<file path="config.mk">
export PLATFORM = ihp-sg13g2
export DESIGN_NAME = hs_bus_sender
export DESIGN_NICKNAME = d
export VERILOG_FILES = /design/src/rtl/hs_bus_sender.sv
export SDC_FILE = /design/constraint.sdc
export NUM_CORES = 1
export LEC_CHECK = 0
export BUFFER_PORTS_ARGS = -buffer_cell sg13g2_buf_4
export CORE_UTILIZATION = 35
export DETAILED_ROUTE_END_ITERATION = 12
export PLACE_DENSITY = 0.62
export RECOVER_POWER = 25
export REMOVE_ABC_BUFFERS = 1
export SYNTH_ARGS = -nofsm -noshare
export SYNTH_HDL_FRONTEND = slang
export SYNTH_SLANG_ARGS = --single-unit
</file>
<file path="constraint.sdc">
create_clock -name clk -period 1 [get_ports clk]
set_clock_uncertainty 0.05 [all_clocks]
set_input_delay 0.05 -clock clk [delete_from_list [all_inputs] [get_ports clk]]
set_output_delay 0.05 -clock clk [all_outputs]
set_load 0.05 [all_outputs]
</file>
<file path="src/rtl/hs_bus_sender.sv">
// Source side of a req/ack bus synchronizer: holds a captured word on bus_data
// and handshakes it across to another clock domain (4-phase level or 2-phase toggle).
module hs_bus_sender #(
  parameter int WIDTH       = 8,
  parameter int SYNC_STAGES = 2,
  parameter int TWO_PHASE   = 0,
  parameter int TIMEOUT_CYC = 0
) (
  input  logic             clk,
  input  logic             rst,
  input  logic             in_valid,
  input  logic [WIDTH-1:0] in_data,
  output logic             in_ready,
  output logic [WIDTH-1:0] bus_data,
  output logic             bus_req,
  input  logic             bus_ack,
  output logic             done,
  output logic             err,
  input  logic             err_clr,
  output logic [7:0]       xfer_count
);

  localparam int TW = (TIMEOUT_CYC > 0) ? $clog2(TIMEOUT_CYC + 1) : 1;
  localparam logic [TW-1:0] TO_MAX = TW'(TIMEOUT_CYC);

  // In 2-phase mode S_REQ doubles as the single WAIT state; S_REL is unused.
  typedef enum logic [1:0] {S_IDLE, S_REQ, S_REL} state_t;

  state_t                 state_q, state_d;
  logic [SYNC_STAGES-1:0] sync_q;
  logic                   ack_s;
  logic [WIDTH-1:0]       data_q, data_d;
  logic                   req_q, req_d;
  logic                   done_q, done_d;
  logic                   err_q, err_d;
  logic [7:0]             cnt_q, cnt_d;
  logic [TW-1:0]          to_q, to_d, to_inc;
  logic                   accept, busy, to_hit;

  assign ack_s = sync_q[SYNC_STAGES-1];

  always_ff @(posedge clk) begin
    if (rst) begin
      state_q <= S_IDLE;
      sync_q  <= '0;
      data_q  <= '0;
      req_q   <= 1'b0;
      done_q  <= 1'b0;
      err_q   <= 1'b0;
      cnt_q   <= '0;
      to_q    <= '0;
    end else begin
      state_q <= state_d;
      sync_q  <= {sync_q[SYNC_STAGES-2:0], bus_ack};
      data_q  <= data_d;
      req_q   <= req_d;
      done_q  <= done_d;
      err_q   <= err_d;
      cnt_q   <= cnt_d;
      to_q    <= to_d;
    end
  end

  always_comb begin
    state_d = state_q;
    data_d  = data_q;
    req_d   = req_q;
    done_d  = 1'b0;
    cnt_d   = cnt_q;
    case (state_q)
      S_IDLE: if (accept) begin
        data_d  = in_data;
        req_d   = (TWO_PHASE != 0) ? ~req_q : 1'b1;
        state_d = S_REQ;
      end
      S_REQ: begin
        if (TWO_PHASE != 0) begin
          if (ack_s == req_q) begin
            state_d = S_IDLE;
            done_d  = 1'b1;
            cnt_d   = cnt_q + 8'd1;
          end
        end else if (ack_s) begin
          req_d   = 1'b0;
          state_d = S_REL;
        end
      end
      S_REL: if (!ack_s) begin
        state_d = S_IDLE;
        done_d  = 1'b1;
        cnt_d   = cnt_q + 8'd1;
      end
      default: state_d = S_IDLE;
    endcase

    // Timeout only flags a stuck receiver; the handshake keeps waiting.
    busy   = (state_q != S_IDLE);
    to_inc = to_q + 1'b1;
    to_hit = (TIMEOUT_CYC != 0) && busy && (state_d == state_q) &&
             (to_q != TO_MAX) && (to_inc == TO_MAX);
    if (state_d != state_q)          to_d = '0;
    else if (busy && to_q != TO_MAX) to_d = to_inc;
    else                             to_d = to_q;
    if (to_hit)       err_d = 1'b1;
    else if (err_clr) err_d = 1'b0;
    else              err_d = err_q;
  end

  // A stale ack (4-phase) or unmatched toggle (2-phase) blocks new words.
  always_comb begin
    in_ready = 1'b0;
    if (state_q == S_IDLE)
      in_ready = (TWO_PHASE != 0) ? (ack_s == req_q) : !ack_s;
  end

  assign accept     = in_valid & in_ready;
  assign bus_data   = data_q;
  assign bus_req    = req_q;
  assign done       = done_q;
  assign err        = err_q;
  assign xfer_count = cnt_q;

endmodule

</file>
==> summary.txt, run 1 <==
Timing
  – Final Max Slew Viols: 0
  – Slew HR: 0.904
  – Final worst-path cycle share: 0.929
  – # setup viols final: 0
  – Measured slew at the worst slew-check pin: 0.240 ns
  – Period minus WS final: 0.929 ns
  – RSZ-0062 raised after global routing: no
  – Fmax: 1.08 GHz
  – Post-route setup slack: 0.0711 ns
  – Max-fanout violation count: 0
  – Final hold slack: 0.0125 ns
  – Hold Violations, Final: 0

Clocking
  – CTS tree: built
  – Longest Clk Path Bufs: 2
  – Clk Latency, worst-skew pair: 0.19 ns
  – Worst-path clk slew: 0.04 ns
  – # clock sinks: 22
  – CTS H-tree depth: 2
  – CTS Buf Count: 5
  – Clock root cell: buf_4

Status
  – Status: finished, final reports clean

Power
  – Sw frac: 0.180
  – Clock power frac: 0.211
  – Pwr/cell area: 687 nW/um2
  – Static leakage: 179 nW
  – Tot Pwr: 1.84 mW
  – Psw: 331 uW
  – Worst vdd ir: 3.97 mV
  – Gate power share: 0.117
  – Cell-internal power: 1.51 mW
  – Reg power frac: 0.672

Detailed routing
  – Drt pass-1 iters: 4
  – Via count: 757
  – Vias per cell: 4.48
  – WL final: 3340 um
  – DRT Metal2 WL: 1870 um
  – WL/cell: 19.8 um
  – Iteration-0 DRC Markers: 36
  – Remaining antenna violation count: 0
  – DR WL Metal3: 1460 um
  – Metal4 wire length: 9 um
  – DRC: 0

Synth
  – Ys Warns: 1
  – Seq cells post-synth: 22
  – Sequential area share after synthesis: 0.566
  – Syn Inst Count: 98
  – Mean Syn Cell Area: 19.4 um2
  – Syn Std Cell Area: 1900 um2
  – Netlist cell types: 24

Cells and area
  – Most common cell after layout, fill and taps aside: buf_4
  – Nets: 182
  – Post-layout util: 0.508
  – Design Area, Final: 2680 um2
  – Ratio of cells with drive above 1 in the final layout: 0.296
  – Layout overhead on the synthesized area: 40.7%
  – Most frequent cells in the layout: 26 x buf_4, 22 x tiehi, 21 x dfrbpq_1
  – ANT cells: 0

Placement
  – DP HPWL: 2560 um
  – Final RePlAce weighted congestion: 0.496
  – Port bufs: 30
  – DP Worst Slack: 0.0758 ns
  – Cell Area, Placed: 2470 um2

Floorplan
  – Die X: 109 um
  – Core area: 5270 um2
  – Die Y: 109 um
  – Die area: 11800 um2
  – Ports: 33
  – Tap cells: 0
  – Core Rows: 19
  – Starting Density: 0.361

Min path
  – Hold Path Origin: in_valid
  – Hold Crit Class: input port to flip-flop

Setup path
  – CP max stage delay: 0.24 ns
  – Crit path kind: flip-flop to flip-flop
  – CP Launch Type: flip-flop
  – CP max-delay cell: dfrbpq_1
  – WP data arrival: 0.95 ns
  – Required @ worst endpoint: 1.02 ns
  – Family with the most delay on the worst path: simple AND/OR/NAND/NOR gates
  – Critical Path Source: state_q[1]
  – CP max FO: 8
  – Worst-path cell chain: nor3_2 > and2_1 > buf_8 > nand2_2 > a21oi_2
  – CP bufs+invs: 1
  – RR Startpoint: state_q[1]
  – Setup crit end kind: flip-flop

GRT
  – Antenna violations before repair: 0
  – Global-route wire length before repair: 5540 um
  – Largest net degree at the start of global routing: 9
  – Vias in the first global route: 871
  – GRT Util Overall: 0.0436
  – Global route overflow: 0

Flow run
  – Max Cap Viol: 0
-- worst paths after layout --
path	endpoint	slack, ns	depth (start not counted)
max reg2reg	bus_data[1]	0.07	5
min	state_q[0]	0.01	3
min reg2reg	sync_q[1]	0.22	1
max	bus_data[1]	0.07	5
-- power by group through the flow --
| stage | clock, mW | combinational, mW | sequential [mW] |
|---|---|---|---|
| after floorplan | 0 | 0.0682 | 1.29 |
| after global placement | 0 | 0.192 | 1.25 |
| after detailed placement | 0 | 0.195 | 1.25 |
| after CTS | 0.405 | 0.220 | 1.24 |
| after global routing | 0.437 | 0.234 | 1.24 |
| final | 0.388 | 0.216 | 1.24 |
-- metal layers --
metal / share of wire / global-route usage
Metal2: 0.56 / 0.114
Metal3: 0.44 / 0.0665
Metal4: 0.0027 / 0
Metal5: 0 / 0
-- flip-flops by register name, summed over array words and instances, names as in the netlist --
| name | flops |
|---|---|
| bus_data | 8 |
| xfer_count | 8 |
| state_q | 2 |
| sync_q | 2 |
| bus_req | 1 |
| done | 1 |
-- Yosys cell counts --
library cell   n  area [um2]
dfrbpq_1      22        1080
tielo          1        7.26
buf_1          3        21.8
a21oi_2        8         116
nor2b_1        3        27.2
and2_1         3        27.2
nor3_1         1        9.07
and3_1         1        12.7
nand4_1        4        43.5
buf_8          1        23.6
o21ai_1        3        27.2
buf_16         1        45.4
nor2_1        11        79.8
nand3_1        3        27.2
nor3_2         1        16.3
nand2_2        9        98.0
a21oi_1        1        9.07
and4_1         1        14.5
xnor2_1        1        14.5
inv_1          1        5.44
tiehi          1        7.26
nor2_2         1        10.9
xor2_1         8         116
nand2_1        9        65.3
-- worst min-delay path, stage by stage --
cell and delay (ns):
buf_4 0.07, o21ai_1 0.08, nor2_1 0.03
-- cells by family (layout without fill, tap and decap cells) --
group	after synthesis	count (layout)	share of synthesized area
xor gates and xnor gates	9	9	0.0686
buffers and inverters	6	56	0.0505
and+or+nand+nor	47	47	0.227
DFF	22	22	0.566
AOI/OAI and AO/OA	12	12	0.0801
other	2	23	0.00763
-- repair_timing --
item	4_1_cts	5_1_grt
resized for setup	0	2
endpoints found under the setup margin	0	3
endpoints found under the hold margin	11	0
setup buffers	0	1
hold buffers	10	0
-- final cells by class --
class,instances,area [um2]
sequential,22,1080
inverter,1,5.44
clock buffer,5,72.6
timing repair buffer,48,626
multi-input combinational,68,717
clock inverter,2,10.9
tie,23,167
fill,309,2600
-- metrics by stage --
step,cells,TNS (ns)
floorplan,114,-1.64
global placement,151,0
detailed placement,151,0
CTS,168,0
global route,169,0
finish,169,0
Power figures use the tool's default switching activity.
==> run 2, diff against run 1 <==
--- a/config.mk
+++ b/config.mk
@@ -6,9 +6,10 @@
 export NUM_CORES = 1
 export LEC_CHECK = 0
 export BUFFER_PORTS_ARGS = -buffer_cell sg13g2_buf_4
-export CORE_UTILIZATION = 35
+export CORE_AREA = 18 18 81 84
 export DETAILED_ROUTE_END_ITERATION = 12
-export PLACE_DENSITY = 0.62
+export DIE_AREA = 0 0 99 102
+export PLACE_DENSITY = 0.8
 export RECOVER_POWER = 25
 export REMOVE_ABC_BUFFERS = 1
 export SYNTH_ARGS = -nofsm -noshare
==> summary.txt, run 2 (synthesis results as in run 1) <==
Cells and area
  – Most frequent cells in the layout: 28 x buf_4, 22 x tiehi, 19 x dfrbpq_1
  – ANT cells: 0
  – Post-layout util: 0.666
  – Nets: 180
  – Layout overhead on the synthesized area: 40.3%
  – Area of the multi-input gates: 715 um2
  – Most common cell after layout, fill and taps aside: buf_4
  – Register area: 1080 um2
  – Non-Filler Instances: 167
  – Layout fillers: 197
  – Ratio of cells with drive above 1 in the final layout: 0.335
  – Design Area, Final: 2670 um2

Floorplan
  – Die Y: 102 um
  – Die area: 10100 um2
  – Core area: 4010 um2
  – Ports: 33
  – Die X: 99 um
  – Starting Density: 0.475
  – Core Rows: 17
  – Tap cells: 0

Setup path
  – WP data arrival: 0.95 ns
  – CP Launch Type: flip-flop
  – Worst-path cell chain: nor3_2 > and2_1 > buf_8 > nand2_2 > a21oi_2
  – Family with the most delay on the worst path: simple AND/OR/NAND/NOR gates
  – Crit path kind: flip-flop to flip-flop
  – CP max-delay cell: dfrbpq_2
  – CP max FO: 8
  – Required @ worst endpoint: 1.03 ns
  – CP bufs+invs: 1
  – Setup crit end kind: flip-flop
  – CP max stage delay: 0.23 ns

Min path
  – Hold Crit Class: input port to flip-flop

Power
  – Static leakage: 104 nW
  – Tot Pwr: 1.75 mW
  – Worst vdd ir: 5.16 mV
  – Pwr/cell area: 654 nW/um2

Clocking
  – Clock root cell: buf_2
  – Postcts setup bufs: 0
  – # clock sinks: 22
  – Longest Clk Path Bufs: 2
  – CTS tree: built
  – Clk Latency, worst-skew pair: 0.20 ns
  – CTS H-tree depth: 2
  – CTS Buf Count: 5
  – Worst-path clk slew: 0.07 ns

Placement
  – DP HPWL: 2620 um
  – Cell Area, Placed: 2460 um2
  – Cell count after placement: 150
  – Final RePlAce weighted congestion: 0.499
  – DP Worst Slack: 0.0755 ns
  – Port bufs: 30

Detailed routing
  – Remaining antenna violation count: 0
  – Via count: 803
  – DRC: 0
  – Iteration-0 DRC Markers: 43
  – Drt pass-1 iters: 4
  – Metal4 wire length: 32 um
  – DR WL Metal3: 1460 um
  – Vias per cell: 4.81
  – WL final: 3570 um
  – DRT Metal2 WL: 2080 um
  – WL/cell: 21.4 um

GRT
  – Largest net degree at the start of global routing: 9
  – Antenna violations before repair: 0
  – GRT Util Overall: 0.0553
  – Global-route wire length before repair: 5950 um
  – Vias in the first global route: 887
  – Global route overflow: 0

Timing
  – Hold Violations, Final: 0
  – Final worst-path cycle share: 0.922
  – Slew HR: 0.912
  – Post-route setup slack: 0.0777 ns
  – Max-fanout violation count: 0
  – # setup viols final: 0
  – Setup TNS: 0 ns
  – Final Max Slew Viols: 0
  – RSZ-0062 raised after global routing: yes
  – Fmax: 1.08 GHz
  – Period minus WS final: 0.922 ns
  – Final hold slack: 0.0170 ns
  – Measured slew at the worst slew-check pin: 0.221 ns

Status
  – Status: finished, final reports clean

Flow run
  – Max Cap Viol: 0
[run 2: layout make-up]
cell class	instances	area share
clock buffers	5	0.0170
clock inverters	2	0.00408
inverters	1	0.00204
multi-input cells	68	0.268
flip-flops and latches	22	0.406
tie cells	23	0.0625
repair buffers	46	0.241
[run 2: worst register-to-register path: stages (launching register included)]
cell and delay [ns]:
dfrbpq_2 0.23, nor3_2 0.16, and2_1 0.14, buf_8 0.10, nand2_2 0.06, a21oi_2 0.06
[run 2: worst paths after layout]
check             startpoint  slack (ns)  cells past startpoint     endpoint
hold reg to reg    sync_q[0]        0.22                      1    sync_q[1]
setup reg to reg  state_q[1]        0.08                      5  bus_data[6]
setup / recovery  state_q[1]        0.08                      5  bus_data[6]
hold / removal      in_valid        0.02                      3   state_q[0]
[run 2: timing repair]
| item | 4_1_cts | 5_1_grt |
|---|---|---|
| gates resized for setup | 0 | 3 |
| hold buffers | 10 | 0 |
| setup endpoints to repair | 0 | 9 |
| endpoints found under the hold margin | 10 | 0 |
[run 2: where the power goes]
part / internal [mW] / switching [mW] / total (mW)
Sequential: 1.22 / 0.0147 / 1.23
Clock: 0.106 / 0.192 / 0.298
Combinational: 0.0961 / 0.121 / 0.217
[run 2: routing by layer]
layer	GRT usage	part of all wire
Metal5	0	0
Metal2	0.148	0.58
Metal3	0.0803	0.41
Metal4	0	0.0090
==> run 3, diff against run 2 <==
--- a/config.mk
+++ b/config.mk
@@ -6,10 +6,9 @@
 export NUM_CORES = 1
 export LEC_CHECK = 0
 export BUFFER_PORTS_ARGS = -buffer_cell sg13g2_buf_4
-export CORE_AREA = 18 18 81 84
+export CORE_UTILIZATION = 40
 export DETAILED_ROUTE_END_ITERATION = 12
-export DIE_AREA = 0 0 99 102
-export PLACE_DENSITY = 0.8
+export PLACE_DENSITY = 0.69
 export RECOVER_POWER = 25
 export REMOVE_ABC_BUFFERS = 1
 export SYNTH_ARGS = -nofsm -noshare
==> constraint.sdc (replaced) <==
create_clock -name clk -period 0.95 [get_ports clk]
set_clock_uncertainty 0.05 [all_clocks]
set_input_delay 0.0475 -clock clk [delete_from_list [all_inputs] [get_ports clk]]
set_output_delay 0.0475 -clock clk [all_outputs]
set_load 0.05 [all_outputs]
==> summary.txt, run 3 (synthesis results as in run 1) <==
Placement
  – Port bufs: 30
  – Cell Area, Placed: 2500 um2
  – DP HPWL: 2460 um
  – Final RePlAce weighted congestion: 0.505

Flow run
  – Max Cap Viol: 0

Setup path
  – CP max stage delay: 0.22 ns
  – CP Launch Type: flip-flop
  – Crit path kind: flip-flop to flip-flop
  – WP data arrival: 0.95 ns
  – RR Endpoint: xfer_count[3]
  – R2R depth: 5
  – Critical Path End: xfer_count[3]
  – Critical Path Source: sync_q[1]
  – Setup slack, reg-to-reg: 0.03 ns
  – Setup crit end kind: flip-flop
  – CP max-delay cell: dfrbpq_2
  – CP max FO: 8
  – RR Startpoint: sync_q[1]
  – Worst-path cell chain: nor2_2 > buf_1 > nand3_1 > xor2_1 > nor2_1
  – Required @ worst endpoint: 0.98 ns

Detailed routing
  – WL/cell: 18.5 um
  – Vias per cell: 4.62
  – Remaining antenna violation count: 0
  – Iteration-0 DRC Markers: 35
  – Drt pass-1 iters: 4
  – DRC: 0
  – WL final: 3280 um
  – Via count: 817

Timing
  – Final hold slack: 0.224 ns
  – Measured slew at the worst slew-check pin: 0.236 ns
  – RSZ-0062 raised after global routing: yes
  – Final Max Slew Viols: 0
  – Final worst-path cycle share: 0.966
  – Slew HR: 0.906
  – Max-fanout violation count: 0
  – # setup viols final: 0
  – Fmax: 1.09 GHz
  – Period minus WS final: 0.917 ns
  – Hold Violations, Final: 0

GRT
  – Largest net degree at the start of global routing: 9
  – GRT Util Overall: 0.0448
  – GR peak layer: Metal2
  – GRT Metal4 Usage: 0
  – Global route overflow: 0
  – Global-route wire length before repair: 5210 um
  – Antenna violations before repair: 0
  – Routing usage on Metal3: 0.0740
  – Vias in the first global route: 865
  – Grt Metal2 use: 0.110

Cells and area
  – Nets: 190
  – Most common cell after layout, fill and taps aside: buf_1
  – Design Area, Final: 2710 um2
  – Ratio of cells with drive above 1 in the final layout: 0.288
  – Layout overhead on the synthesized area: 42.2%
  – Most frequent cells in the layout: 23 x buf_1, 22 x tiehi, 21 x buf_4
  – ANT cells: 0

Floorplan
  – Core Rows: 17
  – Die Y: 104 um
  – Tap cells: 0
  – Die X: 104 um
  – Die area: 10800 um2
  – Core area: 4410 um2
  – Ports: 33
  – Starting Density: 0.432

Clocking
  – Clock root cell: buf_2
  – CTS Buf Count: 5
  – Clk Latency, worst-skew pair: 0.19 ns
  – CTS H-tree depth: 2
  – Longest Clk Path Bufs: 2
  – Worst-path clk slew: 0.07 ns
  – CTS tree: built
  – # clock sinks: 22

Power
  – Tot Pwr: 1.83 mW
  – Pwr/cell area: 674 nW/um2
  – Worst vdd ir: 9.53 mV
  – Static leakage: 122 nW

Min path
  – Min-Delay Path Depth: 1
  – Hold Crit Class: flip-flop to flip-flop
  – Hold Path Origin: sync_q[0]

Status
  – Status: finished, final reports clean
## run 3: worst min-delay path by stage
stage | to
global placement | state_q[1]
detailed placement | state_q[1]
floorplan | bus_data[0]
CTS | state_q[0]
global route | sync_q[1]
finish | sync_q[1]
## run 3: worst max-delay path: cells and delay by family (launching register included)
kind,cells,cell delay (ns)
and+or+nand+nor,3,0.30
DFF,1,0.22
xor gates and xnor gates,1,0.13
buffers and inverters,1,0.11
## run 3: cell type report
type | count | area (um2)
flip-flops and latches | 22 | 1090
fillers | 237 | 1700
clock buffers | 5 | 45.4
clock inverters | 2 | 10.9
tie cells | 23 | 167
multi-input cells | 68 | 719
repair buffers | 56 | 675
inverters | 1 | 5.44
## run 3: repair_timing
item                                   CTS  global route
setup endpoints to repair                0            13
endpoints found under the hold margin   10             1
setup buffers                            0             4
resized for setup                        0             5
hold buffers                            10             1
## run 3: metal layers
metal | vias to the layer above | routed length (um)
Metal1 | 469 | -
Metal2 | 346 | 1770
Metal3 | 2 | 1500
Metal4 | 0 | 10
Metal5 | - | 0
## run 3: report_power, final
part / internal (mW) / switching, mW
Clock: 0.112 / 0.191
Combinational: 0.0985 / 0.129
Sequential: 1.28 / 0.0132
Total: 1.49 / 0.333
## run 3: stage by stage
step           worst slack (ns)   util  TNS, ns  cells
6_report                 0.0328  0.614        0    177
5_1_grt                 -0.0174  0.614  -0.0275    177
4_1_cts                  0.0224  0.616        0    172
3_5_place_dp             0.0554  0.566        0    155
2_1_floorplan            -0.251      -    -2.22    114
3_3_place_gp             0.0671  0.566        0    155
